File: src/rtl/sequential_right_shifter_if.sv
// Operand/result handshake between the ALU sequencer (master) and the
// multi-cycle right shifter (slave).
interface sequential_right_shifter_if;
   logic        start;
   logic [31:0] data;
   logic [4:0]  shamt;
   logic        arith;
   logic [31:0] dataOut;
   logic        busy;
   logic        done;

   modport master (
      output start, data, shamt, arith,
      input  dataOut, busy, done
   );

   modport slave (
      input  start, data, shamt, arith,
      output dataOut, busy, done
   );
endinterface

File: src/rtl/sequential_right_shifter.sv
// Multi-cycle 32-bit SRL/SRA: resolves one shamt bit per clock (1,2,4,8,16)
// on a single working register, with a start/busy/done handshake.
module sequential_right_shifter (
   input  logic                             clk,
   input  logic                             rst_n,
   sequential_right_shifter_if.slave        bus
);

   typedef enum logic [1:0] {IDLE, SHIFT, DONE} state_t;

   state_t      state_q, state_d;
   logic [2:0]  cnt_q, cnt_d;
   logic [31:0] work_q, work_d;
   logic [31:0] dout_q, dout_d;
   logic [4:0]  shamt_q, shamt_d;
   logic        fill_q, fill_d;
   logic        busy_q, busy_d;
   logic        done_q, done_d;
   logic [31:0] stage_res;

   // Shift by 2^k, back-filling the vacated bits with the fill bit.
   function automatic logic [31:0] shift_stage(input logic [31:0] w,
                                               input logic [2:0]  k,
                                               input logic        fill);
      logic [63:0] ext;
      ext = {{32{fill}}, w} >> (6'd1 << k);
      return ext[31:0];
   endfunction

   always_comb begin
      stage_res = work_q;
      if (cnt_q <= 3'd4 && shamt_q[cnt_q])
         stage_res = shift_stage(work_q, cnt_q, fill_q);
   end

   always_comb begin
      state_d = state_q;
      cnt_d   = cnt_q;
      work_d  = work_q;
      dout_d  = dout_q;
      shamt_d = shamt_q;
      fill_d  = fill_q;
      busy_d  = 1'b0;
      done_d  = 1'b0;
      case (state_q)
         IDLE, DONE: begin
            if (bus.start) begin
               work_d  = bus.data;
               shamt_d = bus.shamt;
               // Fill is frozen from the original sign bit, never the shifting register.
               fill_d  = bus.arith & bus.data[31];
               cnt_d   = 3'd0;
               state_d = SHIFT;
               busy_d  = 1'b1;
            end else begin
               state_d = IDLE;
            end
         end
         SHIFT: begin
            work_d = stage_res;
            cnt_d  = cnt_q + 3'd1;
            if (cnt_q == 3'd4) begin
               dout_d  = stage_res;
               state_d = DONE;
               done_d  = 1'b1;
            end else begin
               busy_d = 1'b1;
            end
         end
         default: state_d = IDLE;
      endcase
   end

   always_ff @(posedge clk or negedge rst_n) begin
      if (!rst_n) begin
         state_q <= IDLE;
         cnt_q   <= 3'd0;
         work_q  <= 32'h0;
         dout_q  <= 32'h0;
         shamt_q <= 5'd0;
         fill_q  <= 1'b0;
         busy_q  <= 1'b0;
         done_q  <= 1'b0;
      end else begin
         state_q <= state_d;
         cnt_q   <= cnt_d;
         work_q  <= work_d;
         dout_q  <= dout_d;
         shamt_q <= shamt_d;
         fill_q  <= fill_d;
         busy_q  <= busy_d;
         done_q  <= done_d;
      end
   end

   assign bus.dataOut = dout_q;
   assign bus.busy    = busy_q;
   assign bus.done    = done_q;

endmodule
File: src/flat_wrapper.sv
// flat-port wrapper written by rule: the top's interface ports become plain ports
module sequential_right_shifter_flat 
  (clk, rst_n, bus_start, bus_data, bus_shamt, bus_arith, bus_dataOut, bus_busy, bus_done);
  sequential_right_shifter_if bus_i ();
  input  logic clk;
  input  logic rst_n;
  input wire logic [$bits(bus_i.start)-1:0] bus_start;
  input wire logic [$bits(bus_i.data)-1:0] bus_data;
  input wire logic [$bits(bus_i.shamt)-1:0] bus_shamt;
  input wire logic [$bits(bus_i.arith)-1:0] bus_arith;
  output wire logic [$bits(bus_i.dataOut)-1:0] bus_dataOut;
  output wire logic [$bits(bus_i.busy)-1:0] bus_busy;
  output wire logic [$bits(bus_i.done)-1:0] bus_done;
  assign bus_i.start = bus_start;
  assign bus_i.data = bus_data;
  assign bus_i.shamt = bus_shamt;
  assign bus_i.arith = bus_arith;
  assign bus_dataOut = bus_i.dataOut;
  assign bus_busy = bus_i.busy;
  assign bus_done = bus_i.done;
  sequential_right_shifter u_core (.clk(clk), .rst_n(rst_n), .bus(bus_i));
endmodule
File: config.mk
export PLATFORM = asap7
export DESIGN_NAME = sequential_right_shifter_flat
export DESIGN_NICKNAME = d
export VERILOG_FILES = /design/src/rtl/sequential_right_shifter_if.sv /design/src/rtl/sequential_right_shifter.sv /design/src/flat_wrapper.sv
export SDC_FILE = /design/constraint.sdc
export NUM_CORES = 1
export LEC_CHECK = 0
export ABC_CLOCK_PERIOD_IN_PS = 423
export CAP_MARGIN = 0
export CORE_ASPECT_RATIO = 0.6
export CORE_MARGIN = 1
export CORE_UTILIZATION = 45
export CORNER = BC
export CTS_CLUSTER_DIAMETER = 50
export DETAILED_ROUTE_END_ITERATION = 6
export DONT_BUFFER_PORTS = 1
export PLACE_DENSITY = 0.71
export SKIP_CTS_REPAIR_TIMING = 1
export SYNTH_ARGS = -nofsm -noshare
export SYNTH_HDL_FRONTEND = slang
export SYNTH_SLANG_ARGS = --single-unit
File: constraint.sdc
# times in ps, capacitances in fF
create_clock -name clk -period 423 [get_ports clk]
set_input_delay 21.15 -clock clk [delete_from_list [all_inputs] [get_ports clk]]
set_output_delay 21.15 -clock clk [all_outputs]
set_load 1 [all_outputs]
==> results of run 1 <==
## critical path: stages, from the launching register on
cell	delay, ps
DFFASRHQNx1	50
BUFx3	36
OA211x2	51
OAI21x1	50
NAND2x2	53
AO32x1	38
BUFx2	14
AO221x1	21
## path summary, 6_finish.rpt
check	startpoint	end	slack, ps	depth (start not counted)
min reg2reg	u_core.bus.dataOut[16]$_DFFE_PN0P_	u_core.bus.dataOut[16]$_DFFE_PN0P_	40	1
max reg2reg	u_core.cnt_q[2]$_DFFE_PN0P_	u_core.work_q[12]$_DFFE_PN0P_	81	7
max	u_core.cnt_q[2]$_DFFE_PN0P_	u_core.work_q[12]$_DFFE_PN0P_	81	7
min in group clk	bus_start	u_core.work_q[21]$_DFFE_PN0P_	0.8	3
max in group asynchronous	rst_n	u_core.work_q[27]$_DFFE_PN0P_	359	4
min	rst_n	u_core.work_q[29]$_DFFE_PN0P_	-2	3
## power groups by stage
stage | Sequential (mW) | Clock (mW) | Combinational [mW]
final | 0.618 | 0.201 | 1.93
after global routing | 0.624 | 0.208 | 1.98
after CTS | 0.614 | 0.201 | 1.79
after detailed placement | 0.623 | 0 | 1.78
after global placement | 0.621 | 0 | 1.76
after floorplan | 0.586 | 0 | 1.65
## per-stage QoR
step | worst slack, ps | hold slack [ps]
final | 80.66 | -1.857
after global routing | 73.70 | 1.099
after CTS | 98.31 | -48.53
after detailed placement | 102.0 | 10.25
after global placement | 108.8 | 12.10
after floorplan | 216.4 | 4.247
## final cells by class
class                   count  area [sq um]
clock inverters             4        0.3499
fillers                   995         90.61
multi-input cells         465         48.46
tie cells                  77         3.368
flip-flops and latches     77         29.19
clock buffers              12         1.502
repair buffers            101         7.582
well taps                  78         2.274
inverters                  84         3.732
## placed cells by master (no fill, tap or decap), types with 4 or more instances in the layout
master and n:
AO32x1 24, AND3x1 41, OR4x1 9, AOI22x1 9, AO221x1 15, AND4x1 6
INVx4 4, AOI211x1 5, NOR2x1 9, BUFx2 92, NAND2x1 32, OA211x2 42
AO22x1 8, DFFASRHQNx1 77, AOI21x1 12, OAI21x1 12, OR3x1 31, TIEHIx1 77
BUFx4 9, OA21x2 37, BUFx3 8, AOI221x1 5, INVx1 82, OA22x2 5
AND2x2 47, AO21x1 98
## sequential cells by signal, indices dropped and copies added, names as in the netlist
register            cells
u_core.state_q          2
u_core.shamt_q          5
u_core.bus.done         1
u_core.fill_q           1
u_core.work_q          32
u_core.cnt_q            3
u_core.bus.busy         1
u_core.bus.dataOut     32
## Yosys cell counts (all sizes together) (2+ instances only)
cell type / instances / area (sq um)
AO22: 8 / 1.050
AOI221: 5 / 1.021
AO21: 98 / 8.573
DFFASRHQN: 77 / 29.19
NOR2: 10 / 0.9331
AOI21: 12 / 1.400
OA22: 5 / 0.7290
AOI211: 5 / 0.8748
AO32: 24 / 2.799
OA211: 42 / 4.899
INV: 84 / 3.732
AND4: 6 / 0.6124
AO221: 15 / 2.187
OR4: 9 / 0.9185
OR2: 2 / 0.2624
BUF: 57 / 4.520
OA21: 37 / 3.776
NAND2: 34 / 3.091
AOI22: 9 / 1.312
AND2: 48 / 4.257
OAI21: 12 / 1.400
OAI22: 3 / 0.4374
AO222: 3 / 0.5249
OR3: 31 / 2.712
AND3: 41 / 3.587
## layer usage
metal,wire length [um],up-vias,share of wire
M3,1182,958,0.45
M1,-,2660,-
M4,517,112,0.19
M7,1,-,0.00038
M2,888,4235,0.33
M5,65,6,0.024
M6,0,2,0
## cell families after synthesis
family,after synthesis,synth area share
AO/OA/AOI/OAI,282,0.3701
XOR/XNOR,1,0.001866
buffers and inverters,141,0.09601
flip-flops,77,0.3396
other,1,0.0005089
AND/OR/NAND/NOR,182,0.1919
==> flow_metrics.py, run 1 <==
metrics = {
    "floorplan": {
        "die_w_um": 19.84,
        "start_util": 0.4594,
        "fp-row-count": 39,
        "io_pins": 75,
        "dieArea_sq_um": 252.1,
        "die_height_um": 12.71,
        "core_area_sq_um": 187.1,
    },
    "finish": {
        "postLayoutCellArea_sq_um": 96.46,
        "syn_to_final_growth_pct": 12.23,
        "final_util": 0.5156,
        "layout.cells.non_filler": 898,
        "layout-drive-gt1-share": 0.3220,
        "diodes": 0,
        "fin_nets": 856,
    },
    "critical_path": {
        "cp-start-kind": "register",
        "crit_required_ps": 469,
        "path_class": "register to register",
        "critical_path_arrival_ps": 388,
        "endpoint_kind": "register",
        "crit_fanout": 43,
    },
    "global_routing": {
        "grt_most_used_layer": "M2",
        "grtUsagem2": 0.2867,
        "use_m3": 0.2218,
        "gr-total-overflow": 0,
        "grt_max_degree": 78,
        "m4_usage": 0.06885,
        "grt_pass1_wl_mm": 3.797,
        "grt_use_total": 0.1219,
        "grt_pass1_vias": 6523,
    },
    "drt": {
        "wl_mm": 2.656,
        "wl_per_cell_um": 2.958,
        "via_per_inst": 8.879,
        "drt_iter0_drc": 314,
        "via_count": 7973,
        "drt-pass1-iter-count": 6,
        "drc": 0,
        "drtAntennaViolNets": 0,
    },
    "placement": {
        "dp_hpwl_mm": 1.834,
        "post_dp_cell_area_sq_um": 87.73,
        "gp_congestion": 0.6579,
        "dp.cells": 789,
        "io_buffer_count": 0,
    },
    "pwr": {
        "power_mw": 2.748,
        "p_sw_mw": 1.281,
        "power_density_mw_per_mm2": 28490,
        "p_sw_frac": 0.4661,
        "power_frac_comb": 0.702,
        "intPower_mw": 1.467,
        "irDropWorstVdd_v": 0.008305,
        "p_seq_frac": 0.225,
        "leakagePower_nw": 48.89,
        "clkPwrFrac": 0.073,
    },
    "synthesis": {
        "async_flop_share": 1.000,
        "synth_area_sq_um": 85.95,
        "synthFlopType": "DFFASRHQNx1",
        "synth-seq-area-share": 0.3396,
        "syn_inst": 684,
        "avgSynthCellArea_sq_um": 0.1257,
        "ys_ff_latch": 77,
        "ys_warn_count": 1,
        "synth_cell_types": 40,
    },
    "sta": {
        "finClkSkew_ps": 4.158,
        "report.final.slew_viol_count": 0,
        "rsz0062_at_grt": "false",
        "period_minus_slack_ps": 342.3,
        "setup-tns-final_ps": 0,
        "hold_slack_ps": -1.857,
        "period_share": 0.8093,
        "finalHoldViolations": 3,
        "slew_headroom": 0.5262,
        "fmax_mhz": 2921,
        "worstMarginPinSlew_ps": 151.6,
        "setup_violations": 0,
    },
    "cts": {
        "cts_made_buffers": 9,
        "clk_latency_ps": 51,
        "cts_num_sinks": 77,
        "htree_levels": 3,
        "cts_root_buffer": "BUFx4",
        "clock_path_buffers": 2,
        "cts.clk_slew.worst_paths_ps": 19,
        "cts_tree": "done",
    },
    "hold_path": {
        "hold_path_class": "input port to async pin",
    },
    "job": {
        "maxCapViolCount": 0,
    },
    "run_status": {
        "status": "finished with violations",
        "violations": "negative hold slack",
    },
}
Note: power is estimated with default switching activity, not from simulation.
==> run 2: changes to the inputs <==
- ABC_CLOCK_PERIOD_IN_PS: 423 -> 350
- clock period: 423 -> 350 ps (I/O delays scaled with it)
==> run 2 against run 1 <==
Compared with the run above: sequential cell count stayed put; the flow now finishes without violations; clock power hardly changed; count of clock-buffer cells in the layout is 2 lower.
==> flow_metrics.py, run 2 (synthesis results as in run 1) <==
metrics = {
    "placement": {
        "post_dp_cell_area_sq_um": 88.14,
        "dp_hpwl_mm": 1.827,
        "gp_congestion": 0.6516,
        "place_ws_ps": 64.51,
        "io_buffer_count": 0,
        "dp.cells": 793,
    },
    "pwr": {
        "clkPwrFrac": 0.061,
        "p_sw_mw": 1.552,
        "leakagePower_nw": 49.28,
        "p_sw_frac": 0.4658,
        "power_mw": 3.332,
        "power_frac_comb": 0.714,
        "irDropWorstVdd_v": 0.007837,
        "p_seq_frac": 0.226,
        "intPower_mw": 1.780,
        "power_density_mw_per_mm2": 34320,
    },
    "hold_path": {
        "hold_path_class": "input port to register",
    },
    "sta": {
        "fmax_mhz": 3275,
        "rsz0062_at_grt": "false",
        "slew_headroom": 0.4655,
        "finClkSkew_ps": 4.458,
        "setup_violations": 0,
        "period_share": 0.8725,
        "period_minus_slack_ps": 305.4,
        "worstMarginPinSlew_ps": 171.0,
        "report.final.slew_viol_count": 0,
        "finalHoldViolations": 0,
        "worst_slack_ps": 44.63,
        "setup-tns-final_ps": 0,
    },
    "finish": {
        "layout_common_cells": "BUFx2 (101), AO21x1 (98), INVx1 (82)",
        "postLayoutCellArea_sq_um": 97.07,
        "syn_to_final_growth_pct": 12.94,
        "fin_nets": 869,
        "layout.cells.non_filler": 909,
        "final_common_cell": "BUFx2",
        "diodes": 0,
        "layout-drive-gt1-share": 0.3309,
    },
    "cts": {
        "cts_num_sinks": 77,
        "cts_root_buffer": "BUFx4",
        "clock_path_buffers": 2,
        "clk_latency_ps": 51,
        "cts.clk_slew.worst_paths_ps": 22,
        "cts_tree": "done",
        "htree_levels": 3,
        "cts_made_buffers": 9,
    },
    "floorplan": {
        "io_pins": 75,
        "start_util": 0.4594,
        "dieArea_sq_um": 252.1,
        "die_w_um": 19.84,
        "die_height_um": 12.71,
        "fp-row-count": 39,
        "core_area_sq_um": 187.1,
    },
    "global_routing": {
        "gr-total-overflow": 0,
        "grt_pass1_vias": 6318,
        "grt_use_total": 0.1219,
        "grt_max_degree": 78,
        "grt_pass1_wl_mm": 3.777,
    },
    "job": {
        "maxCapViolCount": 0,
    },
    "drt": {
        "drt_iter0_drc": 305,
        "wl_per_cell_um": 2.916,
        "via_per_inst": 8.748,
        "drtAntennaViolNets": 0,
        "drt-pass1-iter-count": 4,
        "drc": 0,
        "wl_mm": 2.651,
        "via_count": 7952,
    },
    "critical_path": {
        "path_cells": "AND2x2 > AND2x2 > NAND2x2 > INVx1 > BUFx3 > AO32x1 > BUFx2 > AO221x1",
        "crit_fanout": 19,
        "worst_path_largest_cell_delay_ps": 68,
        "crit_required_ps": 386,
        "cp-start-kind": "register",
        "critical_path_arrival_ps": 341,
        "endpoint_kind": "register",
        "slowest_stage": "DFFASRHQNx1",
        "cp_common_cell": "AND2x2",
        "path_class": "register to register",
    },
    "run_status": {
        "status": "finished clean",
    },
}
run 2: changes by cell type in the layout (fill, tap and decap cells not counted), sizes merged:
cell / delta
BUF: +11
run 2: power by group through the flow:
| stage | combinational (mW) | sequential [mW] | clock (mW) |
|---|---|---|---|
| 6_report | 2.38 | 0.752 | 0.202 |
| 5_1_grt | 2.44 | 0.760 | 0.211 |
| 4_1_cts | 2.16 | 0.747 | 0.202 |
| 3_5_place_dp | 2.15 | 0.757 | 0 |
| 3_3_place_gp | 2.14 | 0.754 | 0 |
| 2_1_floorplan | 1.99 | 0.709 | 0 |
run 2: worst paths after layout:
path	from	endpoint	slack (ps)	depth (start not counted)
max in group asynchronous	rst_n	u_core.work_q[31]$_DFFE_PN0P_	251	5
setup reg to reg	u_core.cnt_q[1]$_DFFE_PN0P_	u_core.work_q[12]$_DFFE_PN0P_	45	8
setup / recovery	u_core.cnt_q[1]$_DFFE_PN0P_	u_core.work_q[12]$_DFFE_PN0P_	45	8
hold reg to reg	u_core.bus.dataOut[15]$_DFFE_PN0P_	u_core.bus.dataOut[15]$_DFFE_PN0P_	41	1
hold / removal	bus_shamt[0]	u_core.shamt_q[0]$_DFFE_PN0P_	1	4
min in group asynchronous	rst_n	u_core.work_q[20]$_DFFE_PN0P_	6	4
run 2: through the flow:
step | utilization | hold WS, ps
2_1_floorplan | - | 0.5965
3_3_place_gp | 0.4711 | 8.473
5_1_grt | 0.5189 | 1.105
6_report | 0.5189 | 1.200
3_5_place_dp | 0.4711 | 6.959
4_1_cts | 0.4786 | -50.86
run 2: metal layers:
metal  part of all wire  global-route usage  wire length [um]
M2                 0.35              0.3019               922
M3                 0.44              0.2138              1171
M4                 0.19             0.06401               498
M5                0.022             0.02416                57
M6                    0                   0                 0
M7                    0                   0                 0
run 2: layout make-up:
type | count | area [sq um]
clock buffer | 10 | 1.094
clock inverter | 4 | 0.3062
fill | 1040 | 90.00
inverter | 84 | 3.732
multi-input combinational | 465 | 48.46
sequential | 77 | 29.19
tap | 78 | 2.274
tie | 77 | 3.368
timing repair buffer | 114 | 8.646
run 2: worst max-delay path: cells and delay by family (launching register included):
family	cells	cell delay, ps
buffers and inverters	3	91
AOI/OAI and AO/OA	2	35
DFF	1	68
and+or+nand+nor	3	81
==> run 3: changes to the inputs <==
--- a/config.mk
+++ b/config.mk
@@ -8,3 +8,3 @@
 export ABC_CLOCK_PERIOD_IN_PS = 350
-export CAP_MARGIN = 0
+export CAP_MARGIN = 10
 export CORE_ASPECT_RATIO = 0.6
@@ -17,2 +17,3 @@
 export PLACE_DENSITY = 0.71
+export REMOVE_ABC_BUFFERS = 1
 export SKIP_CTS_REPAIR_TIMING = 1
==> constraint.sdc (replaced) <==
# times in ps, capacitances in fF
create_clock -name clk -period 350 [get_ports clk]
set_input_delay 70 -clock clk [delete_from_list [all_inputs] [get_ports clk]]
set_output_delay 70 -clock clk [all_outputs]
set_load 1 [all_outputs]
==> run 3 against run 2 <==
Compared with the run above: via count is 3.9% lower; routed wire length shrank 3.1%; total power down 4.7%; register-to-register slack better by 3 ps; die area stayed put; sequential power shrank 0.7%; design area decreased by 7.6%.
==> flow_metrics.py, run 3 (synthesis results as in run 1) <==
metrics = {
    "run_status": {
        "status": "finished clean",
    },
    "placement": {
        "io_buffer_count": 0,
        "dp_hpwl_mm": 1.821,
        "gp_congestion": 0.6531,
    },
    "critical_path": {
        "cp-start-kind": "register",
        "slowest_stage": "DFFASRHQNx1",
        "worstRegToRegCells": 7,
        "path_class": "register to register",
        "worst_path_largest_cell_delay_ps": 62,
        "crit_fanout": 43,
        "critical_path_arrival_ps": 347,
        "endpoint_kind": "register",
        "path_cells": "BUFx3 > NOR2x2 > NAND2x1 > OA211x2 > AND4x1 > OR4x1 > AO22x1",
        "crit_required_ps": 394,
    },
    "cts": {
        "htree_levels": 3,
        "cts.clk_slew.worst_paths_ps": 18,
        "cts_made_buffers": 9,
        "clock_path_buffers": 2,
        "clk_latency_ps": 49,
        "cts_num_sinks": 77,
        "cts_tree": "done",
        "cts_root_buffer": "BUFx4",
    },
    "floorplan": {
        "fp-row-count": 39,
        "core_area_sq_um": 187.1,
        "io_pins": 75,
        "die_height_um": 12.71,
        "dieArea_sq_um": 252.1,
        "start_util": 0.4594,
        "die_w_um": 19.84,
    },
    "finish": {
        "fin_nets": 767,
        "syn_to_final_growth_pct": 4.343,
        "n_fill_cell": 940,
        "diodes": 0,
        "seqCellArea_sq_um": 29.19,
        "layout_common_cells": "AO21x1 (98), INVx1 (82), DFFASRHQNx1 (77), TIEHIx1 (77), AND2x2 (47)",
        "layout-drive-gt1-share": 0.2384,
        "final_common_cell": "AO21x1",
        "final_util": 0.4794,
        "multi_input_area_sq_um": 48.46,
    },
    "global_routing": {
        "gr-total-overflow": 0,
        "grt_pass1_vias": 6307,
        "grt_use_total": 0.1208,
        "grt_max_degree": 78,
        "grt_pass1_wl_mm": 3.731,
    },
    "drt": {
        "drtAntennaViolNets": 0,
        "via_count": 7641,
        "wl_mm": 2.569,
        "wl_per_cell_um": 3.179,
        "drt_iter0_drc": 441,
        "drc": 0,
        "wl_m2_um": 896,
        "dr_wl_m3_mm": 1.028,
        "m4WireLength_um": 572,
        "via_per_inst": 9.457,
        "drt-pass1-iter-count": 4,
    },
    "sta": {
        "finClkSkew_ps": 3.291,
        "setup_violations": 0,
        "hold_slack_ps": 5.221,
        "finalHoldViolations": 0,
        "report.final.slew_viol_count": 0,
        "slew_headroom": 0.5625,
        "rsz0062_at_grt": "false",
        "period_minus_slack_ps": 302.7,
        "worstMarginPinSlew_ps": 140.0,
        "period_share": 0.8648,
        "fmax_mhz": 3304,
    },
    "pwr": {
        "leakagePower_nw": 44.48,
        "power_density_mw_per_mm2": 35400,
        "irDropWorstVdd_v": 0.009901,
    },
    "hold_path": {
        "hold_path_class": "input port to async pin",
    },
    "job": {
        "maxCapViolCount": 0,
    },
}
-- run 3: cell count changes in the layout (fill, tap and decap cells not counted) --
cell and change:
BUFx2 -97, INVx3 -2, BUFx3 -1, INVx4 -1
-- run 3: worst paths after layout --
path	to	start	slack (ps)
max	u_core.bus.dataOut[3]$_DFFE_PN0P_	u_core.cnt_q[1]$_DFFE_PN0P_	47
min	u_core.bus.busy$_DFF_PN0_	rst_n	5
max reg2reg	u_core.bus.dataOut[3]$_DFFE_PN0P_	u_core.cnt_q[1]$_DFFE_PN0P_	47
min reg2reg	u_core.bus.dataOut[15]$_DFFE_PN0P_	u_core.bus.dataOut[15]$_DFFE_PN0P_	39
max in group asynchronous	u_core.bus.dataOut[3]$_DFFE_PN0P_	rst_n	310
min in group clk	u_core.work_q[6]$_DFFE_PN0P_	bus_data[6]	19
-- run 3: where the power goes --
| part | total (mW) | switching (mW) | leakage [nW] | internal, mW |
|---|---|---|---|---|
| registers | 0.747 | 0.165 | 8.94 | 0.582 |
| logic | 2.22 | 1.22 | 34.4 | 0.993 |
| clock network | 0.210 | 0.111 | 1.17 | 0.0991 |
-- run 3: layer usage --
metal  global-route usage  vias up  part of all wire
M1                      -     2481                 -
M2                 0.3116     4079              0.35
M3                 0.1955      972              0.40
M4                0.07073      101              0.22
M5                0.02383        8             0.025
M6               0.001714        0            0.0027
M7                      0        -                 0
-- run 3: worst max-delay path: cells and delay by family, from the launching register on --
| family | cells | cell delay, ps |
|---|---|---|
| compound gates | 2 | 65 |
| buf+inv | 1 | 43 |
| flops | 1 | 62 |
| simple gates | 4 | 111 |
-- run 3: area by class of cell --
type | instances | share of cell area
Multi-Input combinational cell | 465 | 0.5404
Timing Repair Buffer | 12 | 0.01219
Sequential cell | 77 | 0.3255
Inverter | 84 | 0.04162
Clock buffer | 14 | 0.01658
Clock inverter | 1 | 0.0008129
Tie cell | 77 | 0.03755
Tap cell | 78 | 0.02536
-- run 3: metrics by stage --
stage | instances | setup TNS (ps) | setup WS (ps) | power, mW | cell area, sq um
floorplan | 703 | -6869 | -129.8 | 2.599 | 84.75
global placement | 792 | 0 | 63.69 | 2.892 | 88.05
detailed placement | 792 | 0 | 59.23 | 2.912 | 88.05
CTS | 807 | 0 | 56.03 | 3.121 | 89.61
global route | 808 | 0 | 44.40 | 3.247 | 89.68
finish | 808 | 0 | 47.31 | 3.174 | 89.68
